**src/rtl/hazard_forward_unit.sv**
```systemverilog
// hazard_forward_unit
//   Tracks control information for the ID/EX, EX/MEM and MEM/WB pipeline
//   registers of a 5-stage in-order pipeline. It selects the forwarding
//   source for the two EX-stage operand muxes and detects load-use hazards.
//   On a load-use hazard it stalls for one cycle and injects a bubble.
//
// Ports
//   clk            rising-edge clock
//   rst_n          asynchronous active-low reset
//   id_valid       ID stage holds a real instruction
//   id_rs1/id_rs2  ID source register numbers
//   id_use_rs1/2   ID instruction actually reads rs1 / rs2
//   id_rd          ID destination register
//   id_reg_write   ID instruction writes rd
//   id_mem_read    ID instruction is a load
//   flush          branch taken in EX; squash the instruction entering EX
//   fwd_a_sel      operand A source: 00 regfile, 01 MEM/WB, 10 EX/MEM
//   fwd_b_sel      operand B source, same encoding as fwd_a_sel
//   stall          hold PC and IF/ID this cycle
//   ex_valid       EX stage holds a real instruction
//   stall_count    saturating count of stall cycles
module hazard_forward_unit (
  input  logic        clk,
  input  logic        rst_n,
  input  logic        id_valid,
  input  logic [4:0]  id_rs1,
  input  logic [4:0]  id_rs2,
  input  logic        id_use_rs1,
  input  logic        id_use_rs2,
  input  logic [4:0]  id_rd,
  input  logic        id_reg_write,
  input  logic        id_mem_read,
  input  logic        flush,
  output logic [1:0]  fwd_a_sel,
  output logic [1:0]  fwd_b_sel,
  output logic        stall,
  output logic        ex_valid,
  output logic [15:0] stall_count
);

  localparam logic [1:0] SEL_RF    = 2'b00;
  localparam logic [1:0] SEL_MEMWB = 2'b01;
  localparam logic [1:0] SEL_EXMEM = 2'b10;

  logic        idex_valid;
  logic [4:0]  idex_rs1;
  logic [4:0]  idex_rs2;
  logic [4:0]  idex_rd;
  logic        idex_reg_write;
  logic        idex_mem_read;

  logic        exmem_valid;
  logic [4:0]  exmem_rd;
  logic        exmem_reg_write;

  logic        memwb_valid;
  logic [4:0]  memwb_rd;
  logic        memwb_reg_write;

  logic [15:0] stall_cnt_q;

  logic        exmem_fwd_ok;
  logic        memwb_fwd_ok;
  logic        load_use;
  logic        accept_id;

  // A stage can only be a forwarding source if it actually writes a
  // non-zero register; bubbles have valid=0 and reg_write=0.
  assign exmem_fwd_ok = exmem_valid & exmem_reg_write & (exmem_rd != 5'd0);
  assign memwb_fwd_ok = memwb_valid & memwb_reg_write & (memwb_rd != 5'd0);

  // EX/MEM is checked first so the youngest producer wins.
  always_comb begin
    fwd_a_sel = SEL_RF;
    if (exmem_fwd_ok && (exmem_rd == idex_rs1))
      fwd_a_sel = SEL_EXMEM;
    else if (memwb_fwd_ok && (memwb_rd == idex_rs1))
      fwd_a_sel = SEL_MEMWB;
  end

  always_comb begin
    fwd_b_sel = SEL_RF;
    if (exmem_fwd_ok && (exmem_rd == idex_rs2))
      fwd_b_sel = SEL_EXMEM;
    else if (memwb_fwd_ok && (memwb_rd == idex_rs2))
      fwd_b_sel = SEL_MEMWB;
  end

  // Load data is not available until MEM, so a consumer right behind a
  // load waits one cycle; a taken branch squashes it instead.
  assign load_use = id_valid & idex_mem_read & (idex_rd != 5'd0) &
                    ((id_use_rs1 & (id_rs1 == idex_rd)) |
                     (id_use_rs2 & (id_rs2 == idex_rd)));
  assign stall     = load_use & ~flush;
  assign accept_id = ~stall & ~flush;

  assign ex_valid    = idex_valid;
  assign stall_count = stall_cnt_q;

  always_ff @(posedge clk or negedge rst_n) begin
    if (!rst_n) begin
      idex_valid      <= 1'b0;
      idex_rs1        <= 5'd0;
      idex_rs2        <= 5'd0;
      idex_rd         <= 5'd0;
      idex_reg_write  <= 1'b0;
      idex_mem_read   <= 1'b0;
      exmem_valid     <= 1'b0;
      exmem_rd        <= 5'd0;
      exmem_reg_write <= 1'b0;
      memwb_valid     <= 1'b0;
      memwb_rd        <= 5'd0;
      memwb_reg_write <= 1'b0;
      stall_cnt_q     <= 16'd0;
    end else begin
      exmem_valid     <= idex_valid;
      exmem_rd        <= idex_rd;
      exmem_reg_write <= idex_reg_write;
      memwb_valid     <= exmem_valid;
      memwb_rd        <= exmem_rd;
      memwb_reg_write <= exmem_reg_write;

      if (accept_id) begin
        idex_valid     <= id_valid;
        idex_rs1       <= id_rs1;
        idex_rs2       <= id_rs2;
        idex_rd        <= id_rd;
        idex_reg_write <= id_reg_write;
        idex_mem_read  <= id_mem_read;
      end else begin
        idex_valid     <= 1'b0;
        idex_rs1       <= 5'd0;
        idex_rs2       <= 5'd0;
        idex_rd        <= 5'd0;
        idex_reg_write <= 1'b0;
        idex_mem_read  <= 1'b0;
      end

      if (stall && (stall_cnt_q != 16'hFFFF))
        stall_cnt_q <= stall_cnt_q + 16'd1;
    end
  end

endmodule

```
**config.mk**
```make
export PLATFORM = asap7
export DESIGN_NAME = hazard_forward_unit
export DESIGN_NICKNAME = d
export VERILOG_FILES = /design/src/rtl/hazard_forward_unit.sv
export SDC_FILE = /design/constraint.sdc
export NUM_CORES = 1
export LEC_CHECK = 0
export BUFFER_PORTS_ARGS = -buffer_cell BUFx2_ASAP7_75t_R
export CORE_MARGIN = 1.2
export CORE_UTILIZATION = 55
export CORNER = TC
export CTS_BUF_LIST = BUFx4_ASAP7_75t_R BUFx8_ASAP7_75t_R BUFx16f_ASAP7_75t_R
export DETAILED_ROUTE_END_ITERATION = 10
export HOLD_SLACK_MARGIN = 10.0
export PLACE_DENSITY = 0.75
export SYNTH_ARGS = -nofsm -noshare
export SYNTH_HDL_FRONTEND = slang
export SYNTH_SLANG_ARGS = --single-unit
```
**constraint.sdc**
```tcl
# times in ps, capacitances in fF
create_clock -name clk -period 410 [get_ports clk]
set_clock_uncertainty 20 [all_clocks]
set_input_delay 41 -clock clk [delete_from_list [all_inputs] [get_ports clk]]
set_output_delay 41 -clock clk [all_outputs]
set_load 2 [all_outputs]
```
==> impl_metrics.yaml, run 1 <==
run_status:
  status: "finished, final reports clean"
floorplan:
  start_util_pct: 58.00
  core_um2: 59.19
  dieWidth_um: 10.30
  rows: 28
  die_area_um2: 106.1
  io_pins: 45
  die_h_um: 10.30
route:
  antenna_left: 0
  m4_length_um: 45
  wl_um: 554
  wl_m3_um: 269
  wirelength_m2_um: 207
  via_per_inst: 5.585
  drt-initial-drc-count: 65
  drcViolationCount: 0
  wire_per_inst_um: 1.435
  highest_layer: "M5"
  first_pass_iters: 4
  dr_total_vias: 2156
timing:
  period_needed_ps: 386.5
  setup_slack_ps: 23.53
  drv_slew: 0
  hold-worst-slack_ps: 13.65
  slew_headroom_pct: 35.01
  setup_viol: 0
  rsz0062_at_grt: "false"
  fin_crit_sh_pct: 94.26
  fmax_ghz: 2.588
  tightest_slew_ps: 208.0
  finalSetupTns_ps: 0
  hold_viol_final: 0
critical_path:
  worstSetupPathType: "flop to output pin"
  cp-end-kind: "output pin"
  worst_ep_required_time_ps: 349
  path_max_fanout: 18
  critPathLaunchType: "flop"
  cp.arrival_ps: 325
clock_tree:
  path_clk_slew_ps: 26
  htree_levels: 2
  cts_tree: "built"
  insertion_delay_ps: 57
  clk_path_buf_depth: 2
  numCtsBuffers: 5
  cts_sinks: 48
  cts-root-buf: "BUFx4"
layout:
  final_util_pct: 74.24
  layout.nets: 353
  design_area_um2: 43.94
  areaGrowthSynthToFinish_pct: 27.98
  n_antenna_cell: 0
  nFillCells: 315
  drive_gt1_share_pct: 43.64
global_routing:
  grt_pass1_wl_um: 950
  first_global_vias: 2096
  gr-total-overflow: 0
  gr-usage-all-layers_pct: 6.689
  grt_max_degree: 49
synth:
  syn_area_per_cell_um2: 0.1725
  synth_area_leader_cell: "DFFASRHQNx1"
  synth_top_area_share_pct: 52.99
  synth_seq_cells: 48
  netlist_area_um2: 34.34
  yosysWarnings: 1
  synth_cell_types: 27
  synth-seq-area-share_pct: 52.99
  synthTopCellsByArea: "DFFASRHQNx1, XNOR2x2, XNOR2x1, AND2x2, INVx1"
  synthCells: 199
power:
  worst_ir_drop_vdd_v: 0.001892
  powerDensity_mw_per_mm2: 4809
  p_leak_nw: 28.65
placement:
  gp_congestion: 0.5694
  placed_area_um2: 40.59
  dp_slack_ps: 73.99
  dp_hpwl_um: 408.8
  numPortBuffers: 44
min_path:
  hold_path_class: "input pin to async pin"
flow_run:
  cap_viol_max_count: 0
-- through the flow --
step	instances	total power, mW
after global routing	386	0.2193
after global placement	342	0.1409
after floorplan	246	0.1320
after detailed placement	342	0.1412
final	386	0.2113
after CTS	386	0.2118
-- registers in the layout (all words and copies together) (netlist names), 5 cells and up --
| name | count |
|---|---|
| idex_rs2 | 5 |
| memwb_rd | 5 |
| idex_rs1 | 5 |
| idex_rd | 5 |
| stall_count | 16 |
| exmem_rd | 5 |
-- placed cells by master, fill, tap and decap left out, drive strengths merged --
cell type  Yosys  routed
OAI21          1       1
NOR2           5       5
AO21           2       2
AND5           3       3
OA21           3       3
OA33           1       1
OR2            1       1
OR3            4       4
TIEHI          1      48
AND2          19      19
INV           34      36
OR4           15      15
DFFASRHQN     48      48
OR5            5       5
OA211          1       1
NOR3           2       2
BUF            4      86
XNOR2         42      42
AND4           3       3
AOI211         1       1
AND3           2       2
NAND2          2       2
-- area by class of cell --
class | instances | area (µm²) | area share [%]
Multi-Input combinational cell | 112 | 13.97 | 31.78
Tie cell | 48 | 2.100 | 4.778
Tap cell | 56 | 1.633 | 3.716
Clock inverter | 2 | 0.1458 | 0.3318
Timing Repair Buffer | 81 | 5.905 | 13.44
Clock buffer | 5 | 0.5103 | 1.161
Inverter | 34 | 1.487 | 3.384
Sequential cell | 48 | 18.20 | 41.41
-- worst paths after layout --
check                          startpoint         endpoint  slack (ps)  cells past startpoint
hold reg to reg            idex_reg_write  exmem_reg_write          23                      1
setup reg to reg               idex_rd[2]   stall_count[3]          69                      5
min in group clk                 id_rd[0]       idex_rd[0]          14                      4
max in group asynchronous           rst_n      memwb_rd[0]         312                      2
setup / recovery               idex_rd[2]            stall          24                      5
hold / removal                      rst_n  stall_count[11]          14                      2
-- cells in the mapped netlist, drive strengths merged --
master,instances
DFFASRHQN,48
XNOR2,42
INV,34
AND2,19
OR4,15
NOR2,5
OR5,5
BUF,4
OR3,4
AND4,3
AND5,3
OA21,3
AND3,2
AO21,2
NAND2,2
NOR3,2
AOI211,1
OA211,1
OA33,1
OAI21,1
OR2,1
TIEHI,1
-- repair_timing --
action	CTS	global route
resized for setup	0	0
endpoints found under the hold margin	66	0
hold buffers	37	0
setup buffers	0	0
-- cell families after synthesis --
logic type | synth area share, %
simple gates | 17.45
buf+inv | 6.200
other cells | 0.1274
flops | 52.99
xor+xnor | 20.17
compound gates | 3.057
-- per-layer routing --
metal  vias to the layer above  global-route usage [%]
M3                         114                   12.73
M4                          28                   2.790
M6                           0                       0
M1                         836                       -
M2                        1178                   14.60
M7                           -                       0
M5                           0                   2.814
-- critical path: stages (launching register included) --
cell and delay, ps:
DFFASRHQNx1 77, XNOR2x2 41, OR4x1 37, OA33x2 66, NOR2x1 19, BUFx2 23
-- power breakdown --
group	leakage, nW	switching (mW)	total [mW]	internal [mW]
registers	7.49	0.00584	0.102	0.0963
logic	20.4	0.0177	0.0421	0.0244
clock network	0.750	0.0428	0.0671	0.0243
No activity file was read; power rests on OpenSTA's default activity.
==> run 2: changes to the inputs <==
CORE_UTILIZATION = 51   (was 55)
HOLD_SLACK_MARGIN = not set   (was 10.0)
PLACE_DENSITY = 0.73   (was 0.75)
clock period = 325 ps   (was 410 ps; I/O delays follow)
==> run 2 against run 1 <==
Routed wire length grew 16%. Combinational power grew 44%. Largest cell class unchanged. Register-to-register slack worse by 100 ps. Sequential share of layout area is 2.3 points lower. Flip-flop and latch count stayed put. Global-route usage is 0.24 points higher. The run now ends with setup timing unresolved. Via count increased by 6.6%. First-iteration DRC count decreased by 28%. Die area is 6.0% higher. Critical path type is now flop to flop.
==> impl_metrics.yaml, run 2 (synthesis results as in run 1) <==
run_status:
  status: "finished, violations left"
  violations: "setup timing"
route:
  first_pass_iters: 4
  drt-initial-drc-count: 47
  antenna_left: 0
  via_per_inst: 5.619
  wl_um: 640
  wire_per_inst_um: 1.565
  drcViolationCount: 0
  dr_total_vias: 2298
clock_tree:
  cts_tree: "built"
  cts_sinks: 48
  clk_path_buf_depth: 2
  path_clk_slew_ps: 27
  htree_levels: 2
  cts-root-buf: "BUFx4"
  insertion_delay_ps: 57
  numCtsBuffers: 5
critical_path:
  path_buf_inv: 3
  cp-end-kind: "flop"
  crit_cells: 8
  critPathLaunchType: "flop"
  path_max_fanout: 4
  crit_chain: "XNOR2x2, OR4x1, OA33x2, BUFx3, BUFx6f, BUFx6f, OR5x1, XNOR2x1"
  cp.arrival_ps: 377
  worst_ep_required_time_ps: 345
  cp_slowest_cell: "DFFASRHQNx1"
  cpPeakStageDelay_ps: 78
  reg2reg_slack_ps: -32
  r2r_cells: 8
  worstSetupPathType: "flop to flop"
  critPathTopFamily: "simple AND/OR/NAND/NOR gates"
  cp_common_cell: "BUFx6f"
timing:
  tightest_slew_ps: 216.8
  fmax_ghz: 2.800
  period_needed_ps: 357.1
  fin_crit_sh_pct: 109.9
  drv_slew: 0
  setup_slack_ps: -32.11
  hold_viol_final: 0
  setup_viol: 36
  slew_headroom_pct: 32.24
  rsz0062_at_grt: "true"
power:
  pwr-share-seq_pct: 44.2
  powerDensity_mw_per_mm2: 6230
  p_leak_nw: 34.35
  p_sw_share_pct: 30.26
  p_clk_share_pct: 34.9
  p_int_mw: 0.2020
  worst_ir_drop_vdd_v: 0.002241
  power_switching_mw: 0.08767
  power_frac_comb_pct: 21.0
layout:
  multi_input_area_um2: 13.97
  areaGrowthSynthToFinish_pct: 35.46
  largest_reg_flops: 16
  drive_gt1_share_pct: 47.01
  nFillCells: 301
  layout.nets: 373
  area.sequential_um2: 18.20
  layout_commonest_cell: "BUFx2"
  stdcell_count: 409
  final_cell_mix: "BUFx2, DFFASRHQNx1, TIEHIx1"
  n_antenna_cell: 0
flow_run:
  cap_viol_max_count: 0
min_path:
  hold_path_class: "input pin to async pin"
floorplan:
  die_area_um2: 112.5
  core_um2: 63.85
  start_util_pct: 53.78
  dieWidth_um: 10.61
  rows: 29
  die_h_um: 10.61
  io_pins: 45
placement:
  numPortBuffers: 44
  gp_congestion: 0.5556
  dp_slack_ps: -6.108
  dp_hpwl_um: 430.4
  place_inst: 351
global_routing:
  first_global_vias: 2206
  gr-total-overflow: 0
  grt_pass1_wl_um: 1008
  gr-usage-all-layers_pct: 6.925
  grt_max_degree: 49
==> run 2: changes by cell type in the layout (fill, tap and decap cells not counted), sizes merged <==
| cell | previous run | this run |
|---|---|---|
| INV | 36 | 35 |
| BUF | 86 | 108 |
==> run 2: path summary, 6_finish.rpt <==
kind / startpoint / to
setup / recovery: idex_rd[1] / stall_count[3]
hold / removal: rst_n / stall_count[11]
setup reg to reg: idex_rd[1] / stall_count[3]
hold reg to reg: idex_reg_write / exmem_reg_write
max in group asynchronous: rst_n / ex_valid
min in group clk: id_mem_read / idex_mem_read
==> run 2: cell type report <==
type                            instances  share of cell area, %
Timing Repair Buffer                  101                  17.62
Sequential cell                        48                  39.12
Clock buffer                            7                  1.693
Inverter                               34                  3.197
Tie cell                               48                  4.514
Clock inverter                          1                 0.1881
Multi-Input combinational cell        112                  30.03
Tap cell                               58                  3.636
==> run 2: through the flow <==
| stage | util, % | TNS (ps) | instance area, µm² | hold WS, ps | total power, mW |
|---|---|---|---|---|---|
| detailed placement | 64.63 | -21.56 | 41.26 | 27.48 | 0.1801 |
| finish | 72.85 | -853.4 | 46.51 | 2.159 | 0.2897 |
| global placement | 64.63 | -1.846 | 41.26 | 26.81 | 0.1794 |
| floorplan | - | 0 | 36.39 | -8.663 | 0.1666 |
| CTS | 70.84 | -176.0 | 45.23 | 4.114 | 0.2856 |
| global route | 72.85 | -1102 | 46.51 | 1.691 | 0.2981 |
==> run 2: per-layer routing <==
metal / global-route usage [%] / routed length, µm
M5: 2.881 / 36
M6: 0 / 0
M3: 14.30 / 329
M2: 14.38 / 219
M7: 0 / 0
M4: 2.310 / 55
==> run 2: what timing repair did <==
| action | in CTS | in global routing |
|---|---|---|
| pin swaps | 8 | 25 |
| setup buffers | 4 | 9 |
| hold buffers | 37 | 0 |
| endpoints found under the setup margin | 25 | 38 |
| gates cloned | 0 | 0 |
| resized for setup | 3 | 14 |
| endpoints found under the hold margin | 66 | 0 |
==> run 2: power groups by stage <==
stage	sequential (mW)	clock, mW	combinational [mW]
floorplan	0.131	0	0.0352
global placement	0.132	0	0.0479
detailed placement	0.132	0	0.0483
CTS	0.128	0.101	0.0569
global route	0.128	0.106	0.0636
finish	0.128	0.101	0.0607
==> run 3: changes to the inputs <==
CELL_PAD_IN_SITES_DETAIL_PLACEMENT = 1   (was not set)
CELL_PAD_IN_SITES_GLOBAL_PLACEMENT = 1   (was not set)
CORE_UTILIZATION = 42   (was 51)
==> run 3 against run 2 <==
The flow still finishes with violations (setup timing). Count of clock-buffer cells in the layout is 1 lower. Cell count is 0.98% higher. Final area hardly changed. Non-clock buffer count is 2 lower. Total power is 0.88% lower. Setup slack worse by 0.66 ps. Clock power hardly changed. Critical path depth is 2 lower. Die area is 16% higher. Register-to-register slack hardly changed. Critical path type is now flop to output pin.
==> impl_metrics.yaml, run 3 (synthesis results as in run 1) <==
run_status:
  status: "finished, violations left"
  violations: "setup timing"
critical_path:
  crit_chain: "XNOR2x2, OR4x1, OA33x2, BUFx3, NOR2x1, BUFx3"
  critPathLaunchType: "flop"
  cp_slowest_cell: "DFFASRHQNx1"
  worst_ep_required_time_ps: 273
  cp.arrival_ps: 305
  cp_common_cell: "BUFx3"
  path_buf_inv: 2
  cpPeakStageDelay_ps: 77
  path_max_fanout: 4
  cp-end-kind: "output pin"
  critPathTopFamily: "flip-flops"
  worstSetupPathType: "flop to output pin"
placement:
  dp_slack_ps: -4.286
  placed_area_um2: 41.61
  numPortBuffers: 44
  dp_hpwl_um: 452.6
  gp_congestion: 0.5625
  place_inst: 359
timing:
  period_needed_ps: 357.8
  hold_viol_final: 0
  rsz0062_at_grt: "true"
  drv_slew: 0
  tightest_slew_ps: 212.6
  setup_slack_ps: -32.76
  fmax_ghz: 2.795
  setup_viol: 35
  fin_crit_sh_pct: 110.1
  slew_headroom_pct: 33.55
layout:
  design_area_um2: 46.50
  nFillCells: 568
  largest_reg_flops: 16
  layout_commonest_cell: "BUFx2"
  final_util_pct: 60.03
  areaGrowthSynthToFinish_pct: 35.41
  drive_gt1_share_pct: 46.70
  stdcell_count: 413
  layout.nets: 371
  final_cell_mix: "BUFx2, DFFASRHQNx1, TIEHIx1"
  n_antenna_cell: 0
route:
  first_pass_iters: 2
  wl_um: 688
  drcViolationCount: 0
  drt-initial-drc-count: 31
  via_per_inst: 5.448
  dr_total_vias: 2250
  wire_per_inst_um: 1.666
  antenna_left: 0
global_routing:
  grt_max_degree: 49
  gr-total-overflow: 0
  first_global_vias: 2294
  grt_pass1_wl_um: 1122
  gr-usage-all-layers_pct: 6.524
floorplan:
  io_pins: 45
  start_util_pct: 44.33
  rows: 32
  die_h_um: 11.44
  dieWidth_um: 11.44
  die_area_um2: 130.9
  core_um2: 77.45
clock_tree:
  clk_path_buf_depth: 2
  path_clk_slew_ps: 28
  cts-root-buf: "BUFx4"
  cts_sinks: 48
  htree_levels: 2
  numCtsBuffers: 5
  cts_tree: "built"
  insertion_delay_ps: 58
power:
  powerDensity_mw_per_mm2: 6177
  p_leak_nw: 33.83
  worst_ir_drop_vdd_v: 0.003052
min_path:
  hold_path_class: "input pin to flop"
flow_run:
  cap_viol_max_count: 0
run 3: changes by cell type in the layout (fill, tap and decap cells not counted), sizes merged:
cell and delta:
BUF -3, INV +1
run 3: layout make-up:
| class | count | area [µm²] | share of cell area, % |
|---|---|---|---|
| tap | 64 | 1.866 | 4.014 |
| inverter | 34 | 1.487 | 3.198 |
| sequential | 48 | 18.20 | 39.13 |
| multi-input combinational | 112 | 13.97 | 30.04 |
| tie | 48 | 2.100 | 4.516 |
| clock buffer | 6 | 0.6853 | 1.474 |
| timing repair buffer | 99 | 8.019 | 17.25 |
| clock inverter | 2 | 0.1750 | 0.3763 |
run 3: metal layers:
metal	vias up	GRT usage (%)	wire length, µm
M2	1252	13.50	258
M6	0	0	0
M3	104	13.95	357
M7	-	0	0
M1	869	-	-
M4	25	1.823	41
M5	0	2.440	32
run 3: worst paths after layout:
kind | from | end | slack (ps) | cells past startpoint
worst max-delay path | idex_rd[1] | stall | -33 | 6
worst min-delay path | id_rd[2] | idex_rd[2] | 3 | 4
worst max register to register | idex_rd[1] | stall_count[3] | -32 | 8
worst min register to register | idex_reg_write | exmem_reg_write | 28 | 1
max in group asynchronous | rst_n | memwb_rd[2] | 232 | 2
min in group asynchronous | rst_n | stall_count[11] | 5 | 2
run 3: repair_timing:
action / in CTS / in global routing
setup endpoints to repair: 21 / 39
gates cloned: 1 / 0
hold endpoints to repair: 66 / 0
resized for setup: 8 / 6
setup buffers: 5 / 3
hold buffers: 37 / 0
pin swaps: 29 / 12
run 3: per-stage QoR:
stage / hold WS, ps / TNS [ps] / total power, mW
floorplan: -8.663 / 0 / 0.1666
global placement: 26.86 / -0.1307 / 0.1800
detailed placement: 27.09 / -16.39 / 0.1805
CTS: 1.775 / -369.3 / 0.2859
global route: 1.517 / -1119 / 0.2961
finish: 2.538 / -863.1 / 0.2872
run 3: where the power goes:
| group | leakage (nW) | internal, mW | switching [mW] |
|---|---|---|---|
| Combinational | 25.3 | 0.0353 | 0.0254 |
| Clock | 1.04 | 0.0413 | 0.0574 |
| Sequential | 7.49 | 0.121 | 0.00643 |
run 3: tightest hold or removal path, delay by kind of cell:
family | cells | cell delay, ps
simple gates | 1 | 17
buf+inv | 3 | 48
